==> src/rtl/step_pkg.sv <==
// Constants shared by the step coordinator, step RAM and RAM loader,
// plus the loader's state encoding.
package step_pkg;
    localparam int RAM_ADDRESS_WIDTH = 13;
    localparam int IO_WIDTH          = 32;
    localparam int DATA_WIDTH        = 2 * IO_WIDTH;
    localparam int RAM_DEPTH         = 200;

    typedef enum logic [2:0] {
        LOADER_IDLE,
        GET_COUNT,
        GET_LOW,
        GET_HIGH,
        DONE,
        ERROR
    } loader_state_t;
endpackage

==> src/rtl/step_ram_loader.sv <==
// Packs pairs of I/O words (low word first) into step RAM entries at
// consecutive addresses, then pulses Load_Done for the coordinator.
module step_ram_loader #(
    parameter int RAM_ADDRESS_WIDTH = step_pkg::RAM_ADDRESS_WIDTH,
    parameter int DATA_WIDTH        = step_pkg::DATA_WIDTH,
    parameter int IO_WIDTH          = step_pkg::IO_WIDTH,
    parameter int RAM_DEPTH         = step_pkg::RAM_DEPTH,
    parameter int BASE_ADDRESS      = 0
) (
    input  logic                         CLK,
    input  logic                         RST,
    input  logic                         Load_Start,
    input  logic                         INT,
    input  logic [IO_WIDTH-1:0]          IO_Data,
    output logic                         Busy,
    output logic                         Load_Done,
    output logic                         Load_Error,
    output logic                         Step_Memory_WR_Enable,
    output logic [RAM_ADDRESS_WIDTH-1:0] Step_RAM_WR_Address,
    output logic [DATA_WIDTH-1:0]        Step_RAM_WR_Data
);
    import step_pkg::*;

    localparam int AW = RAM_ADDRESS_WIDTH;
    // One extra bit so a count equal to the full RAM still compares correctly.
    localparam logic [AW:0] MAX_COUNT = (AW+1)'(RAM_DEPTH - BASE_ADDRESS);

    loader_state_t           state_q, state_d;
    logic [AW-1:0]           count_q, count_d;
    logic [AW-1:0]           index_q, index_d;
    logic [IO_WIDTH-1:0]     low_q, low_d;
    logic                    busy_q, busy_d;
    logic                    done_q, done_d;
    logic                    err_q, err_d;
    logic                    wr_en_q, wr_en_d;
    logic [AW-1:0]           wr_addr_q, wr_addr_d;
    logic [DATA_WIDTH-1:0]   wr_data_q, wr_data_d;
    logic                    last_pair;

    assign last_pair = (index_q + AW'(1)) == count_q;

    always_ff @(posedge CLK) begin
        if (RST) begin
            state_q   <= LOADER_IDLE;
            count_q   <= '0;
            index_q   <= '0;
            low_q     <= '0;
            busy_q    <= 1'b0;
            done_q    <= 1'b0;
            err_q     <= 1'b0;
            wr_en_q   <= 1'b0;
            wr_addr_q <= '0;
            wr_data_q <= '0;
        end else begin
            state_q   <= state_d;
            count_q   <= count_d;
            index_q   <= index_d;
            low_q     <= low_d;
            busy_q    <= busy_d;
            done_q    <= done_d;
            err_q     <= err_d;
            wr_en_q   <= wr_en_d;
            wr_addr_q <= wr_addr_d;
            wr_data_q <= wr_data_d;
        end
    end

    always_comb begin
        state_d = state_q;
        case (state_q)
            LOADER_IDLE: if (Load_Start) state_d = GET_COUNT;
            GET_COUNT: if (INT) begin
                if (IO_Data[AW-1:0] == '0)
                    state_d = DONE;
                else if ({1'b0, IO_Data[AW-1:0]} > MAX_COUNT)
                    state_d = ERROR;
                else
                    state_d = GET_LOW;
            end
            GET_LOW:     if (INT) state_d = GET_HIGH;
            GET_HIGH:    if (INT) state_d = last_pair ? DONE : GET_LOW;
            DONE, ERROR: state_d = LOADER_IDLE;
            default:     state_d = LOADER_IDLE;
        endcase
    end

    always_comb begin
        count_d   = count_q;
        index_d   = index_q;
        low_d     = low_q;
        wr_addr_d = wr_addr_q;
        wr_data_d = wr_data_q;
        wr_en_d   = 1'b0;
        done_d    = 1'b0;
        err_d     = err_q;
        busy_d    = (state_d != LOADER_IDLE) && (state_d != ERROR);
        case (state_q)
            LOADER_IDLE: if (Load_Start) err_d = 1'b0;
            GET_COUNT: if (INT) begin
                count_d = IO_Data[AW-1:0];
                index_d = '0;
            end
            GET_LOW: if (INT) low_d = IO_Data;
            GET_HIGH: if (INT) begin
                wr_en_d   = 1'b1;
                wr_addr_d = AW'(BASE_ADDRESS) + index_q;
                wr_data_d = {IO_Data, low_q};
                index_d   = index_q + AW'(1);
                done_d    = last_pair;
            end
            // A non-empty load already pulsed alongside its last write.
            DONE:    done_d = (count_q == '0);
            default: ;
        endcase
        if (state_d == ERROR) err_d = 1'b1;
    end

    assign Busy                  = busy_q;
    assign Load_Done             = done_q;
    assign Load_Error            = err_q;
    assign Step_Memory_WR_Enable = wr_en_q;
    assign Step_RAM_WR_Address   = wr_addr_q;
    assign Step_RAM_WR_Data      = wr_data_q;

endmodule

==> config.mk <==
export PLATFORM = asap7
export DESIGN_NAME = step_ram_loader
export DESIGN_NICKNAME = d
export VERILOG_FILES = /design/src/rtl/step_pkg.sv /design/src/rtl/step_ram_loader.sv
export SDC_FILE = /design/constraint.sdc
export NUM_CORES = 1
export LEC_CHECK = 0
export ABC_AREA = 0
export BUFFER_PORTS_ARGS = -buffer_cell BUFx2_ASAP7_75t_R
export CAP_MARGIN = 20
export CORE_MARGIN = 1
export CORE_UTILIZATION = 43
export CORNER = BC
export DETAILED_ROUTE_END_ITERATION = 10
export GPL_TIMING_DRIVEN = 0
export PLACE_DENSITY = 0.66
export SETUP_SLACK_MARGIN = 50.0
export SLEW_MARGIN = 20
export SYNTH_ARGS = -nofsm -noshare
export SYNTH_HDL_FRONTEND = slang
export SYNTH_SLANG_ARGS = --single-unit
==> constraint.sdc <==
# times in ps, capacitances in fF
create_clock -name CLK -period 766 [get_ports CLK]
set_input_delay 229.8 -clock CLK [delete_from_list [all_inputs] [get_ports CLK]]
set_output_delay 229.8 -clock CLK [all_outputs]
set_load 1 [all_outputs]
## Yosys cells after proc, flatten, opt, wreduce, memory -nomap -nowiden

Index checks and enable logic that the tools add are counted.

| storage, ports and cells | value |
|---|---|
| register bits | 142 |
| input bits | 36 |
| output and inout bits | 81 |
| logic and storage cells | 53 |

| cells by class | value |
|---|---|
| add/subtract/negate cells | 1 |
| magnitude comparators | 1 |
| equal/unequal tests | 9 |
| muxes and demuxes | 17 |
| bitwise operators | 1 |
| reduce and logical (&&, ||, !) cells | 14 |

Operators by type and width:

| operator | count |
|---|---|
| $logic_not A13 Y1 | 2 |
| $mux W13 | 2 |
| $pmux W13 S2 | 1 |
| $mux W3 | 7 |
| $add A13 B1 Y13 const B | 1 |
| $eq A13 B13 Y1 | 1 |
| $gt A13 B8 Y1 const B | 1 |
| $pmux W3 S4 | 1 |
| $reduce_and A2 Y1 | 4 |
| $eq A3 B2 Y1 const B | 2 |
| $eq A3 B3 Y1 const B | 2 |
| $reduce_bool A2 Y1 | 3 |
| $mux W1 | 5 |
| $ne A2 B2 Y1 const B | 2 |
| $eq A3 B1 Y1 const B | 1 |
| $logic_not A3 Y1 | 1 |
| $ne A3 B3 Y1 const B | 1 |
| $reduce_and A3 Y1 | 1 |
| $reduce_bool A3 Y1 | 1 |
| $pmux W1 S2 | 1 |
| $reduce_or A2 Y1 | 1 |
| $logic_and A1 B1 Y1 | 1 |
| $not A1 Y1 | 1 |

## Depth between registers and ports, before layout

Gate-level depths: netlist of the first run.

| logic depth | value |
|---|---|
| word-level depth | 8 |
| depth in mapped cells | 10 |

## Worst setup path after synthesis of the first run

Ideal clock, no wire load.

| timing path | value |
|---|---|
| kind | in2reg |
| from | input port INT |
| to | register index_q[2] |
| setup time | 15.2 ps |
| arrival time | 387.8 ps |
| data required time | 750.8 ps |
| slack | 363.0 ps |
| stages on the path | 9 |
| buffers on the path | 3 |
| cells stage by stage | NAND2x1 -> OR3x1 -> BUFx2 -> OR2x2 -> BUFx2 -> INVx1 -> BUFx2 -> AND3x1 -> AO21x1 |

| on the way | value |
|---|---|
| word-level cells in the longest chain between the ends | 2 |
| elaborated cells between the ends (all ways) | 3 |

RTL lines:

| element | RTL line | text |
|---|---|---|
| start, declared | step_ram_loader.sv:13 | `input logic INT,` |
| $ne A2 B2 Y1 (no line) | - |  |
| $reduce_and A3 Y1 (no line) (*) | - |  |
| end signal, assigned | step_ram_loader.sv:57 | `index_q <= index_d;` |
| end, declared | step_ram_loader.sv:30 | `logic [AW-1:0] index_q, index_d;` |

Every way passes the cells marked *; elsewhere a longest branch is shown, timed or not.
A chain may end at the register's enable or synchronous reset.

## Final worst setup path of the first run

Same ends and word-level chain as after synthesis.

==> metrics.txt, run 1 <==
Setup crit end kind=register; Worst Tran Pin Value=48.6 ps; FP Rows=53; Post-Syn Area=89.1 um2; Die ar.=269 um2; CTS tree=done; WHS=40.7 ps; critical path class=input port to register; All-Layer GR Usage=8.70%; synthesized flop and latch total=142; Slew Limit Fails=0; Clock Latency Late Sink=63 ps; Layout area overhead=18.8%; CP Launch Point=INT; Mapped Nets=709; WP data required=817 ps; XOR/XNOR Fraction of Synth Area=3.25%; Cell Pwr Density=5830 mW/mm2; Hold Path End=Step_RAM_WR_Address[0]$_SDFFE_PP0P_; ANT cells=0; Async SR Flop Fraction=0%; final setup violation count=0; GRT overflow=0; Distinct cells, synth=31; Layout Nets=843; Longest Clk Path Bufs=2; Seq/Total Area, Yosys=46.5%; initial core utilization=43.4%; TritonCTS Buffers=17; Register-to-Register Path Depth=9; antenna viol nets, final=0; placed cell areas=101 um2; status=completed; post-synthesis adder-cell area fraction=0%; Post-Syn Area per Cell=0.132 um2; GPL Wtd Cong=0.572; drt wl/cell=2.03 um; fin crit period=385 ps; post-layout util=51.5%; CTS sink cnt=142; CP Launch Type=input port; Buf/Inv on CP=5; largest family of logic cells by synthesized area=compound AO/OA/AOI/OAI gates; FF-to-FF Start=index_q[1]$_SDFFE_PP0P_; Post-CTS Hold Buffers=0; Critical Path Stages=10; Hold WC Path Type=register to register; setup bufs post-CTS=0; final hold vios=0; first-pass GRT wire length=2970 um; DRT Wirelength=1880 um; LEAKAGE=0.0749 uW; Max Cap Viol=0; Top FF cell, synth=DFFHQNx1; Slowest-stage cell, CP=BUFx2; final period utilization=50.3%; die extent in y=16.4 um; R2R setup slack=476 ps; Final HPWL DP=1450 um; Remaining DRCs=0; simple-gate share of the synthesized area=19.4%; maximum number of pins on one net before global-route repair=17; Final TNS setup=0 ps; top post-synthesis cells by count=142 x DFFHQNx1, 126 x OA211x2, 107 x INVx1, 97 x NAND2x1, 46 x BUFx2; Power Total=618 uW; 1st-iter DRT viols=144; area leader, netlist=DFFHQNx1; Slew HR=84.8%; final instance area=106 um2; cell mode on critical path=BUFx2; Hold Path Cell Cnt=1; number of global-route vias before repair=6,010; share of cells above drive strength 1=48.5%; post-synthesis compound-gate area fraction=21.3%; CP arrival=436 ps; RSZ-0062 raised after global routing=no; Mapped Cells=673; Highest Clock Rate=2600 MHz; DR vias/cell=6.83; via count=6,328; Setup Skew=4.97 ps; CTS Root Cell=BUFx4; port bufs=115; Hold Path Origin=Step_RAM_WR_Address[0]$_SDFFE_PP0P_; VDD IR max=1740 uV; synth warn=1; reg2reg end=state_q[2]$_SDFF_PP0_; core box area=206 um2; top cells by area, synth=DFFHQNx1 46%, OA211x2 16%, NAND2x1 9.5%; Cell Chain, Critical Path=BUFx2 -> NAND2x1 -> OR3x1 -> BUFx2 -> OR2x2 -> BUFx2 -> INVx1 -> BUFx2 -> AND3x1 -> AO21x1; crit path max fanout=10; CTS-repair resized insts=0; H-tree lvl count=4; crit-path leading delay family=buffers and inverters; Die W=16.4 um; most frequent cell after synthesis=DFFHQNx1; top-area cell type share of the netlist area=46.5%; I/O pin total=117; Worst-path clk slew=13 ps; Pre-antenna DRT Iters=4; delay of the slowest critical-path stage=27 ps
==> flip-flops by register name (all words and copies together), names as in the netlist <==
register	flops
Step_Memory_WR_Enable	1
low_q	32
Load_Error	1
Busy	1
state_q	3
count_q	13
Step_RAM_WR_Address	13
Load_Done	1
Step_RAM_WR_Data	64
index_q	13
==> worst register-to-register path, stage by stage (launching register included) <==
cell and delay [ps]:
DFFHQNx1 53, OR5x1 35, BUFx3 19, OR5x1 37
BUFx6f 18, NOR3x1 16, XNOR2x2 28, OR4x1 29
OR4x1 34, AOI21x1 11
==> stage by stage <==
stage | std cells | setup WS, ps
floorplan | 673 | 363
detailed placement | 894 | 318
global route | 926 | 378
CTS | 926 | 383
global placement | 894 | 321
finish | 926 | 381
==> power by group <==
| group | internal, uW | switching [uW] | leakage [uW] |
|---|---|---|---|
| clock network | 169 | 121 | 0.00487 |
| logic | 20.5 | 19.4 | 0.0467 |
| registers | 285 | 3.65 | 0.0234 |
==> routing by layer <==
layer | wire length (um) | GRT usage, % | vias to the layer above
M1 | - | - | 2509
M2 | 752 | 19.7 | 3406
M3 | 892 | 17.2 | 331
M4 | 162 | 2.82 | 82
M5 | 72 | 2.80 | 0
M6 | 0 | 0 | 0
M7 | 0 | 0 | -
==> cell type report <==
type / count / area (um2)
Timing Repair Buffer: 115 / 8.38
Clock buffer: 22 / 4.37
Buffer: 50 / 3.88
Clock inverter: 10 / 0.919
Tap cell: 106 / 3.09
Multi-Input combinational cell: 374 / 39.2
Sequential cell: 142 / 41.4
Inverter: 107 / 4.68
Fill cell: 1042 / 99.6
==> how the worst max path moves through the flow <==
| stage | to |
|---|---|
| finish | index_q[2]$_SDFFE_PP0P_ |
| global placement | index_q[2]$_SDFFE_PP0P_ |
| detailed placement | index_q[2]$_SDFFE_PP0P_ |
| floorplan | index_q[2]$_SDFFE_PP0P_ |
| global route | index_q[2]$_SDFFE_PP0P_ |
| CTS | index_q[2]$_SDFFE_PP0P_ |
==> placed cells by master (no fill, tap or decap), types with 2 or more instances in the layout <==
cell type,Yosys,routed
AND2x2,5,5
AND3x1,4,4
AND4x1,8,8
AO21x1,12,12
AO32x1,3,3
AOI211x1,2,2
AOI21x1,4,4
BUFx10,0,16
BUFx12,0,4
BUFx2,46,162
BUFx6f,3,3
DFFHQNx1,142,142
INVx1,107,107
INVx3,0,5
INVx5,0,2
INVx6,0,3
NAND2x1,97,97
NOR2x1,9,9
OA211x2,126,126
OA21x2,8,8
OAI21x1,6,6
OAI22x1,2,2
OR2x2,41,41
OR3x1,11,11
OR4x1,7,7
OR5x1,5,5
XNOR2x2,11,11
XOR2x2,6,6
==> cells by family (layout without fill, tap and decap cells) <==
kind of cell           after synthesis  count (layout)
buffers and inverters              157             304
XOR/XNOR                            18              18
AND/OR/NAND/NOR                    191             191
flip-flops                         142             142
AO/OA/AOI/OAI                      165             165
No activity file was read; power rests on OpenSTA's default activity.
==> run 2, diff against run 1 <==
Settings changed: PLACE_DENSITY 0.66 to 0.69.
Clock period 766 ps to 310 ps, I/O delays scaled along.
==> run 2 against run 1 <==
Compared with the run above:
- routed wire length is 1.1% lower
- clock power is 140% higher
- worst hold slack better by 0.26 ps
- cell area is 1.2% higher
- clock-buffer cell count stayed put
- cell count is 1.2% higher
==> metrics.txt, run 2 (same netlist as run 1, synthesis figures left out) <==
status=completed (unchanged); final instance area=107 um2 (was 106 um2); CP arrival=310 ps (was 436 ps); VDD IR max=4340 uV (was 1740 uV); Cell Chain, Critical Path=BUFx6f -> OR5x1 -> BUFx3 -> OR5x1 -> BUFx6f -> OR2x6 -> AND3x1 -> OR4x1 -> OR4x1 -> AOI21x1 (was BUFx2 -> NAND2x1 -> OR3x1 -> BUFx2 -> OR2x2 -> BUFx2 -> INVx1 -> BUFx2 -> AND3x1 -> AO21x1); max reg flops=64 (unchanged); DR vias/cell=6.73 (was 6.83); CTS sink cnt=142 (unchanged); Die W=16.4 um (unchanged); M4 routed WL=168 um (was 162 um); antenna viol nets, final=0 (unchanged); Setup Skew=3.63 ps (was 4.97 ps); Final TNS setup=0 ps (unchanged); Slew Limit Fails=0 (unchanged); Worst Tran Pin Value=46.0 ps (was 48.6 ps); crit path max fanout=7 (was 10); ANT cells=0 (unchanged); commonest cells after routing, fill and taps aside=160 x BUFx2, 140 x DFFHQNx1, 126 x OA211x2 (was 162 x BUFx2, 142 x DFFHQNx1, 126 x OA211x2); die extent in y=16.4 um (unchanged); final period utilization=84.3%; core box area=206 um2 (unchanged); fin crit period=261 ps; H-tree lvl count=4 (unchanged); maximum number of pins on one net before global-route repair=17 (unchanged); port bufs=115 (unchanged); Hold Path Origin=Step_RAM_WR_Address[0]$_SDFFE_PP0P_ (unchanged); number of global-route vias before repair=5,810 (was 6,010); Layout Nets=855 (was 843); CTS Root Cell=BUFx4 (unchanged); placed cell areas=101 um2 (about the same); Hold WC Path Type=register to register (unchanged); Cell Pwr Density=14,100 mW/mm2 (was 5830 mW/mm2); initial core utilization=43.4% (unchanged); CTS tree=done (unchanged); CP Launch Type=register (was input port); 1st-iter DRT viols=191 (was 144); Setup crit end kind=register (unchanged); Final HPWL DP=1380 um (was 1450 um); Pre-antenna DRT Iters=3 (was 4); WP data required=359 ps (was 817 ps); commonest non-fill, non-tap cell in the layout=BUFx2 (unchanged); crit-path leading delay family=simple AND/OR/NAND/NOR gates (was buffers and inverters); Max Cap Viol=0 (unchanged); FF-to-FF Start=index_q[0]$_SDFFE_PP0P_ (was index_q[1]$_SDFFE_PP0P_); TritonCTS Buffers=17 (unchanged); LEAKAGE=0.0768 uW (was 0.0749 uW); drt wl/cell=1.98 um (was 2.03 um); Worst-path clk slew=14 ps (was 13 ps); RSZ-0062 raised after global routing=yes (was no); DRT Wirelength=1860 um (was 1880 um); GRT overflow=0 (unchanged); Highest Clock Rate=3830 MHz; Layout area overhead=20.3% (was 18.8%); Slowest-stage cell, CP=DFFHQNx1 (was BUFx2); via count=6,309 (was 6,328); Die ar.=269 um2 (unchanged); final setup violation count=0 (unchanged); M3 WL=845 um (was 892 um); share of cells above drive strength 1=49.6% (was 48.5%); critical path class=register to register (was input port to register); CP Launch Point=index_q[0]$_SDFFE_PP0P_ (was INT); Buf/Inv on CP=3 (was 5); final hold vios=0 (unchanged); delay of the slowest critical-path stage=38 ps (was 27 ps); M2 Wirelength=766 um (was 752 um); FP Rows=53 (unchanged); Clock Latency Late Sink=62 ps (was 63 ps); Longest Clk Path Bufs=2 (unchanged); GPL Wtd Cong=0.566 (was 0.572); I/O pin total=117 (unchanged); Remaining DRCs=0 (unchanged); first-pass GRT wire length=2920 um (was 2970 um); All-Layer GR Usage=8.60% (was 8.70%); Slew HR=85.6% (was 84.8%)
==> run 2: power by group <==
| part | internal (uW) | switching (uW) | total, uW |
|---|---|---|---|
| registers | 704 | 8.93 | 713 |
| clock network | 402 | 299 | 701 |
| logic | 50.8 | 48.0 | 98.8 |
==> run 2: repair_timing <==
item,in CTS,in global routing
endpoints found under the setup margin,3,3
setup buffers,10,2
gates resized for setup,1,0
pin swaps,7,2
hold buffers,0,0
==> run 2: worst paths after layout <==
kind                                    endpoint  slack (ps)  depth (start not counted)
max reg2reg                 Load_Done$_SDFF_PP0_          49                         10
max                         Load_Done$_SDFF_PP0_          49                         10
min reg2reg  Step_RAM_WR_Address[0]$_SDFFE_PP0P_          41                          1
min          Step_RAM_WR_Address[0]$_SDFFE_PP0P_          41                          1
==> run 2: final cells by class <==
type / instances / area (um2)
multi-input combinational: 374 / 39.3
sequential: 142 / 41.4
inverter: 107 / 4.68
clock inverter: 9 / 1.11
clock buffer: 22 / 4.26
fill: 1048 / 98.3
timing repair buffer: 127 / 9.43
buffer: 50 / 3.91
tap: 106 / 3.09
==> run 2: metrics by stage <==
stage	hold slack, ps	instances	setup WS (ps)	util (%)	power, uW
finish	41.0	937	48.7	52.2	1510
global route	43.1	937	40.5	52.2	1540
CTS	41.7	935	48.3	52.1	1520
detailed placement	40.9	894	15.6	49.0	833
global placement	40.5	894	15.7	49.0	833
floorplan	39.1	673	42.8	-	807
==> run 2: worst register-to-register path, delay by kind of cell (launching register included) <==
kind | cells | stage delay (ps)
flops | 1 | 38
compound gates | 1 | 11
simple gates | 6 | 152
buf+inv | 3 | 48
==> run 2: routing by layer <==
metal / GRT usage (%) / up-vias
M5: 2.73 / 2
M3: 16.5 / 320
M2: 19.9 / 3374
M4: 3.10 / 83
M1: - / 2530
M7: 0 / -
M6: 0 / 0
==> run 3, diff against run 2 <==
Settings changed: PLACE_DENSITY 0.69 to 0.66.
Clock period 310 ps to 245 ps, I/O delays scaled along.
==> run 3 against run 2 <==
Compared with the run above:
- the run now ends with setup timing unresolved
- combinational power rose by 32%
- core utilization grew 3.8 points
- fmax up 0.61%
- sequential share of layout area down 2.6 points
- sequential cell count is the same
- sequential power up 27%
- total power rose by 35%
- clock-buffer cell count is the same
- worst hold slack got worse by 8.3 ps
- critical endpoint unchanged
==> metrics.txt, run 3 (same netlist as run 1, synthesis figures left out) <==
status=complete, but fails checks (was completed); failing checks=setup timing; fin crit period=260 ps (was 261 ps); Hold Path Origin=RST (was Step_RAM_WR_Address[0]$_SDFFE_PP0P_); I/O pin total=117 (unchanged); M2 Wirelength=792 um (was 766 um); Worst-path clk slew=15 ps (was 14 ps); M3 WL=973 um (was 845 um); Layout area overhead=29.0% (was 20.3%); Inst Count DP=894 (unchanged); M4 routed WL=164 um (was 168 um); Die W=16.4 um (unchanged); crit path max fanout=4 (was 7); Longest Clk Path Bufs=2 (unchanged); Register Area=41.4 um2 (unchanged); via count=6,736 (was 6,309); antenna viol nets, final=0 (unchanged); Pre-antenna DRT Iters=4 (was 3); placed cell areas=101 um2 (about the same); port bufs=115 (unchanged); DRT Wirelength=2000 um (was 1860 um); CTS tree=done (unchanged); GPL Wtd Cong=0.571 (was 0.566); number of global-route vias before repair=6,090 (was 5,810); Power Total=2050 uW (was 1510 uW); FP Rows=53 (unchanged); CTS Root Cell=BUFx4 (unchanged); final setup margin=-14.7 ps (was 48.7 ps); 1st-iter DRT viols=172 (was 191); Slew HR=85.3% (was 85.6%); All-Layer GR Usage=8.91% (was 8.60%); Clock Latency Late Sink=62 ps (about the same); Remaining DRCs=0 (unchanged); DR vias/cell=6.79 (was 6.73); max reg flops=64 (unchanged); filler instances=1,062 (was 1,048); CP arrival=309 ps (was 310 ps); Worst Tran Pin Value=47.0 ps (was 46.0 ps); sequential share of power=44.1% (was 47.1%); final hold vios=0 (unchanged); Finished Layout Cells=992 (was 937); Final HPWL DP=1450 um (was 1380 um); Pint=1570 uW (was 1160 uW); Highest Clock Rate=3850 MHz (was 3830 MHz); sw frac=23.1% (was 23.5%); LEAKAGE=0.0892 uW (was 0.0768 uW); ANT cells=0 (unchanged); highest routed metal layer=M5; VDD IR max=5410 uV (was 4340 uV); Clk pwr share=49.6% (was 46.3%); RSZ-0062 raised after global routing=yes (unchanged); CP Launch Point=index_q[4]$_SDFFE_PP0P_ (was index_q[0]$_SDFFE_PP0P_); Logic pwr share=6.4% (was 6.5%); Die ar.=269 um2 (unchanged); Final TNS setup=-43.1 ps (was 0 ps); first-pass GRT wire length=3030 um (was 2920 um); critical path class=register to register (unchanged); final instance area=115 um2 (was 107 um2); Post-CTS Hold Buffers=0 (unchanged); Layout Nets=909 (was 855); CTS sink cnt=142 (unchanged); drt wl/cell=2.02 um (was 1.98 um); Setup Skew=4.11 ps (was 3.63 ps); WP data required=294 ps (was 359 ps); initial core utilization=43.4% (unchanged); TritonCTS Buffers=17 (unchanged); Hold WC Path Type=input port to register (was register to register); Cell Pwr Density=17,800 mW/mm2 (was 14,100 mW/mm2); maximum number of pins on one net before global-route repair=17 (unchanged); commonest cells after routing, fill and taps aside=150 x BUFx3, 140 x DFFHQNx1, 126 x OA211x2 (was 160 x BUFx2, 140 x DFFHQNx1, 126 x OA211x2); Max Cap Viol=0 (unchanged); Multi-input gate area=39.4 um2 (was 39.3 um2); Setup crit end kind=register (unchanged); commonest non-fill, non-tap cell in the layout=BUFx3 (was BUFx2); pre-CTS setup slack=-33.0 ps (was 15.6 ps); Slew Limit Fails=0 (unchanged); FF-to-FF Start=index_q[4]$_SDFFE_PP0P_ (was index_q[0]$_SDFFE_PP0P_); core box area=206 um2 (unchanged); H-tree lvl count=4 (unchanged); final period utilization=106% (was 84.3%); sw power=473 uW (was 356 uW); die extent in y=16.4 um (unchanged); final setup violation count=3 (was 0); CP Launch Type=register (unchanged); GRT overflow=0 (unchanged); share of cells above drive strength 1=53.2% (was 49.6%)
[run 3: cell count changes in the layout (fill, tap and decap cells not counted), sizes merged]
| cell | delta |
|---|---|
| BUF | +54 |
| INV | +1 |
[run 3: metrics by stage]
stage	hold WS [ps]	utilization [%]
global route	29.9	56.0
global placement	40.6	49.4
finish	32.7	56.0
detailed placement	41.0	49.4
floorplan	39.1	-
CTS	31.1	54.6
[run 3: cell type report]
class                      instances  share of cell area [%]
buffer                            50                    4.01
clock buffer                      22                    4.37
clock inverter                    10                    1.09
inverter                         107                    4.12
multi-input combinational        374                    34.3
sequential                       142                    36.0
tap                              106                    2.69
timing repair buffer             181                    13.4
[run 3: critical path, cell delays in order, from the launching register on]
cell      delay [ps]
DFFHQNx1          46
OR5x1             35
BUFx3             15
OR5x1             28
BUFx6f            16
BUFx3             14
OR4x1             27
XNOR2x2           22
OR4x1             32
AOI21x1           10
[run 3: path summary, 6_finish.rpt]
| kind | to | slack [ps] | cells past startpoint |
|---|---|---|---|
| min reg2reg | index_q[11]$_SDFFE_PP0P_ | 42 | 1 |
| max reg2reg | Load_Done$_SDFF_PP0_ | -15 | 9 |
| max | Load_Done$_SDFF_PP0_ | -15 | 9 |
| min | Step_RAM_WR_Address[0]$_SDFFE_PP0P_ | 33 | 2 |
[run 3: repair_timing]
action | in CTS | in global routing
setup buffers | 35 | 29
pin swaps | 13 | 3
gates cloned | 0 | 2
resized for setup | 83 | 9
setup endpoints to repair | 90 | 127
[run 3: metal layers]
| layer | track usage, % | vias up |
|---|---|---|
| M4 | 2.50 | 80 |
| M2 | 20.2 | 3659 |
| M1 | - | 2640 |
| M3 | 17.9 | 357 |
| M5 | 2.88 | 0 |
| M7 | 0 | - |
| M6 | 0 | 0 |
[run 3: power by group through the flow]
stage,clock network (uW),logic [uW],registers [uW]
global route,1040,136,902
finish,1010,130,902
global placement,0,125,930
floorplan,0,93.7,928
detailed placement,0,126,930
CTS,1020,129,902
